**config.mk**
```make
export PLATFORM = ihp-sg13g2
export DESIGN_NAME = sb_edge_cfg_param
export DESIGN_NICKNAME = d
export VERILOG_FILES = /design/src/rtl/sb_edge_cfg_param.sv
export SDC_FILE = /design/constraint.sdc
export NUM_CORES = 1
export LEC_CHECK = 0
export BUFFER_PORTS_ARGS = -buffer_cell sg13g2_buf_2
export CAP_MARGIN = 10
export CORE_MARGIN = 25
export CORE_UTILIZATION = 30
export DETAILED_ROUTE_END_ITERATION = 8
export PLACE_DENSITY = 0.64
export SYNTH_ARGS = -nofsm -noshare
export SYNTH_HDL_FRONTEND = slang
export SYNTH_SLANG_ARGS = --single-unit
```
**constraint.sdc**
```tcl
create_clock -name prog_clk -period 1.2 [get_ports prog_clk]
set_input_delay 0.12 -clock prog_clk [delete_from_list [all_inputs] [get_ports prog_clk]]
set_output_delay 0.12 -clock prog_clk [all_outputs]
set_load 0.02 [all_outputs]
```
**src/rtl/sb_edge_cfg_param.sv**
```systemverilog
// Parametrised bottom-row edge switch block: left-track muxes programmed by a serial config chain.
// Optional SB_CFG_PARITY_EN appends an even-parity bit to the chain and blocks left outputs on error.
module sb_edge_cfg_param #(
  parameter int CHAN_WIDTH = 9,
  parameter int NUM_PADS   = 10
) (
  input  logic                  prog_clk,
  input  logic                  prog_reset_n,
  input  logic                  ccff_head,
  input  logic                  ccff_en,
  input  logic [CHAN_WIDTH-1:0] chany_top_in,
  input  logic [CHAN_WIDTH-1:0] chanx_left_in,
  input  logic [NUM_PADS-1:0]   pad_in,
  output logic [CHAN_WIDTH-1:0] chany_top_out,
  output logic [CHAN_WIDTH-1:0] chanx_left_out,
  output logic                  ccff_tail,
  output logic                  cfg_done,
  output logic                  cfg_err
);

  localparam int CFG_BITS = 2 * CHAN_WIDTH;
`ifdef SB_CFG_PARITY_EN
  localparam int CHAIN_LEN = CFG_BITS + 1;
`else
  localparam int CHAIN_LEN = CFG_BITS;
`endif
  localparam int CNT_W = $clog2(CHAIN_LEN + 1);

  typedef enum logic [1:0] {S_EMPTY, S_LOADING, S_DONE} state_t;

  state_t                r_state;
  state_t                w_state_next;
  logic [CNT_W-1:0]      r_bit_cnt;
  logic [CNT_W-1:0]      w_bit_cnt_next;
  logic [CHAIN_LEN-1:0]  r_cfg;
  logic [CHAIN_LEN-1:0]  w_cfg_shifted;
  logic [CHAN_WIDTH-1:0] w_mux;

  assign w_cfg_shifted = {r_cfg[CHAIN_LEN-2:0], ccff_head};

  always_ff @(posedge prog_clk or negedge prog_reset_n) begin
    if (!prog_reset_n) begin
      r_state   <= S_EMPTY;
      r_bit_cnt <= '0;
      r_cfg     <= '0;
    end else begin
      r_state   <= w_state_next;
      r_bit_cnt <= w_bit_cnt_next;
      if (ccff_en) begin
        r_cfg <= w_cfg_shifted;
      end
    end
  end

  // Any enabled shift out of DONE starts a fresh load at count 1.
  always_comb begin
    w_state_next   = r_state;
    w_bit_cnt_next = r_bit_cnt;
    if (ccff_en) begin
      case (r_state)
        S_EMPTY: begin
          w_state_next   = S_LOADING;
          w_bit_cnt_next = CNT_W'(1);
        end
        S_LOADING: begin
          w_bit_cnt_next = r_bit_cnt + CNT_W'(1);
          if (r_bit_cnt == CNT_W'(CHAIN_LEN - 1)) begin
            w_state_next = S_DONE;
          end
        end
        S_DONE: begin
          w_state_next   = S_LOADING;
          w_bit_cnt_next = CNT_W'(1);
        end
        default: begin
          w_state_next   = S_EMPTY;
          w_bit_cnt_next = '0;
        end
      endcase
    end
  end

  assign cfg_done  = (r_state == S_DONE);
  assign ccff_tail = r_cfg[CHAIN_LEN-1];

`ifdef SB_CFG_PARITY_EN
  logic r_cfg_err;

  // Parity is judged on the chain contents as they stand after the final shift.
  always_ff @(posedge prog_clk or negedge prog_reset_n) begin
    if (!prog_reset_n) begin
      r_cfg_err <= 1'b0;
    end else if (ccff_en) begin
      if (r_state == S_DONE) begin
        r_cfg_err <= 1'b0;
      end else if (w_state_next == S_DONE) begin
        r_cfg_err <= ^w_cfg_shifted;
      end
    end
  end

  assign cfg_err = r_cfg_err;
`else
  assign cfg_err = 1'b0;
`endif

  for (genvar gi = 0; gi < CHAN_WIDTH; gi++) begin : g_track
    localparam int TOP_IDX = (CHAN_WIDTH - gi) % CHAN_WIDTH;
    localparam int PAD_A   = gi % NUM_PADS;
    localparam int PAD_B   = (gi + CHAN_WIDTH) % NUM_PADS;

    logic [1:0] w_sel;
    assign w_sel = {r_cfg[2*gi], r_cfg[2*gi+1]};

    assign w_mux[gi] = (w_sel == 2'd0) ? chany_top_in[TOP_IDX] :
                       (w_sel == 2'd1) ? pad_in[PAD_A] :
                       (w_sel == 2'd2) ? pad_in[PAD_B] : 1'b0;

    assign chany_top_out[TOP_IDX] = chanx_left_in[gi];
  end

  assign chanx_left_out = (cfg_done && !cfg_err) ? w_mux : '0;

endmodule
```
==> impl_metrics.json <==
{
  "outcome": "finished, final reports clean",
  "drt-pass1-iter-count": 4,
  "rsz0062_at_grt": "no",
  "yosysSeqAreaShare_pct": 51.25,
  "cp_max_fo": 7,
  "routed-wl-metal3_um": 1972,
  "cp-end-kind": "output port",
  "rows": 23,
  "die-width_um": 139.3,
  "final_util_pct": 35.11,
  "drt_iter0_markers": 24,
  "drv_cap": 0,
  "path_cells": "nand2b_1, buf_2, a21oi_1, buf_2",
  "nNetsFinal": 187,
  "cts_buffer_depth": 2,
  "die_y_um": 139.3,
  "setup_viol": 0,
  "min_from": "ccff_head",
  "fillerInstances": 505,
  "placed_cells": 148,
  "overflow": 0,
  "crit_path_frequent_cell": "buf_2",
  "synthToLayoutAreaGrowth_pct": 13.44,
  "antenna_left": 0,
  "layout_commonest_cell": "buf_2",
  "finClkSkew_ns": 0.001205,
  "first_global_vias": 1008,
  "slowest_stage": "dfrbpq_1",
  "dr_total_vias": 912,
  "path_buf_inv": 2,
  "min_path_type": "primary input to register",
  "wl_metal2_um": 2459,
  "fin_crit_sh_pct": 86.37,
  "cts_hold_buf": 0,
  "antenna_cells": 0,
  "critPathKind": "register to output port",
  "avgRoutedWirePerCell_um": 28.58,
  "port_buffers": 33,
  "place_worst_setup_slack_ns": 0.3335,
  "drv_slew": 0,
  "core_area_um2": 7720,
  "io_pins": 53,
  "fin_setup_tns_ns": 0,
  "power_density_nw_per_um2": 991.5,
  "ir_worst_vdd_mv": 15.38,
  "cpLargestDelayFamily": "buffers and inverters",
  "cts.sinks": 25,
  "place.gp.congestion": 0.5226,
  "h-tree-depth": 2,
  "reg2reg_to": "r_bit_cnt[4]$_DFFE_PN0P_",
  "grt_pass1_wl_um": 6667,
  "slowest_delay_ns": 0.22,
  "synth_cell_type_count": 21,
  "synthCells": 122,
  "reg2reg_depth": 3,
  "most-common-layout-cells": "35 x buf_2, 28 x mux2_1, 25 x dfrbpq_1",
  "startpoint_type": "register",
  "vias_per_cell": 5.846,
  "die-area_um2": 19390,
  "taps": 0,
  "drive_gt1_share_pct": 25.64,
  "drv_fanout": 0,
  "synth_warnings": 1,
  "max_freq_mhz": 964.8,
  "cts_tree": "built",
  "wl_um": 4458,
  "cts_resized": 0,
  "cts_made_buffers": 5,
  "hold_viol": 0,
  "leakage_nw": 324.0,
  "dp_hpwl_um": 3655,
  "crit_required_ns": 1.08,
  "grt_max_degree": 9,
  "critPathArrivalTime_ns": 0.92,
  "clock_latency_ns": 0.19,
  "root_buffer": "buf_4",
  "r2r_start": "r_bit_cnt[0]$_DFFE_PN0P_",
  "avgSynthCellArea_um2": 19.59,
  "cts_setup_buffers": 0,
  "antenna_found_initial": 0,
  "yosys_register_bits": 25,
  "syn_nets": 154,
  "cts.clk_slew.worst_paths_ns": 0.05,
  "drc": 0,
  "worstHoldEndpoint": "r_cfg[0]$_DFFE_PN0P_",
  "holdPathStages": 2,
  "worst_pin_slew_ns": 0.2293,
  "track_usage_pct": 3.124,
  "slew_headroom_pct": 90.86,
  "syn_area_um2": 2390,
  "post_layout_nonfiller_instances": 156,
  "post-route-min-period_ns": 1.036,
  "ff2ff_setup_slack_ns": 0.38,
  "wl_metal4_um": 26,
  "start_util_pct": 30.95,
  "fin_ws_ns": 0.1635
}
-- cells in the mapped netlist (all sizes together) --
cell type	count	share of area, %
nand4	2	0.91
or2	1	0.38
and3	1	0.53
buf	14	5.1
nand2b	10	3.8
mux2	28	21
tielo	1	0.30
nor2	4	1.2
a21oi	12	4.6
o21ai	2	0.76
or3	1	0.53
xor2	1	0.61
xnor2	2	1.2
nand3b	9	4.8
and2	1	0.38
inv	4	0.91
nand3	3	1.1
nor2b	1	0.38
dfrbpq	25	51
-- power by group --
part / internal (mW) / switching (mW)
registers: 1.58 / 0.208
logic: 0.380 / 0.189
clock network: 0.161 / 0.173
total: 2.12 / 0.570
-- worst max path at each step --
stage / slack, ns / startpoint / cells past startpoint / endpoint
finish: 0.16 / r_state[0]$_DFFE_PN0P_ / 4 / chanx_left_out[1]
detailed placement: 0.33 / ccff_en / 5 / r_state[0]$_DFFE_PN0P_
floorplan: 0.49 / r_bit_cnt[0]$_DFFE_PN0P_ / 3 / r_bit_cnt[4]$_DFFE_PN0P_
global route: 0.06 / r_state[0]$_DFFE_PN0P_ / 4 / chanx_left_out[1]
global placement: 0.35 / ccff_en / 4 / r_cfg[8]$_DFFE_PN0P_
CTS: 0.14 / r_state[0]$_DFFE_PN0P_ / 4 / chanx_left_out[1]
-- layout make-up --
type	instances	area [um^2]	share of cell area, %
tie	1	7.258	0.2677
timing repair buffer	40	353.8	13.05
clock buffer	5	72.58	2.677
clock inverter	3	16.33	0.6024
inverter	4	21.77	0.8032
multi-input combinational	78	1014	37.42
sequential	25	1225	45.18
-- through the flow --
step           cell area (um^2)  power [mW]  hold WS, ns
2_1_floorplan              2390       2.215       0.2170
3_3_place_gp               2622       2.335       0.2401
3_5_place_dp               2622       2.373       0.2401
4_1_cts                    2711       2.712       0.1114
5_1_grt                    2711       2.825       0.1123
6_report                   2711       2.688       0.1194
-- metal layers --
metal   share of wire (%)  GRT usage, %  up-vias
Metal1                  -             -      501
Metal4               0.58       0.04695        0
Metal3                 44         5.194       10
Metal2                 55         7.512      401
Metal5                  0             0        -
-- registers in the layout (all words and copies together) (netlist names) --
register,flops
r_state,2
r_cfg,18
r_bit_cnt,5
-- logic make-up after synthesis --
logic type	share of synthesized area (%)
AND/OR/NAND/NOR	14.05
multiplexers	21.26
flip-flops	51.25
buffers and inverters	5.998
AO/OA/AOI/OAI	5.315
XOR/XNOR	1.822
other	0.3037
Note: power is estimated with default switching activity, not from simulation.
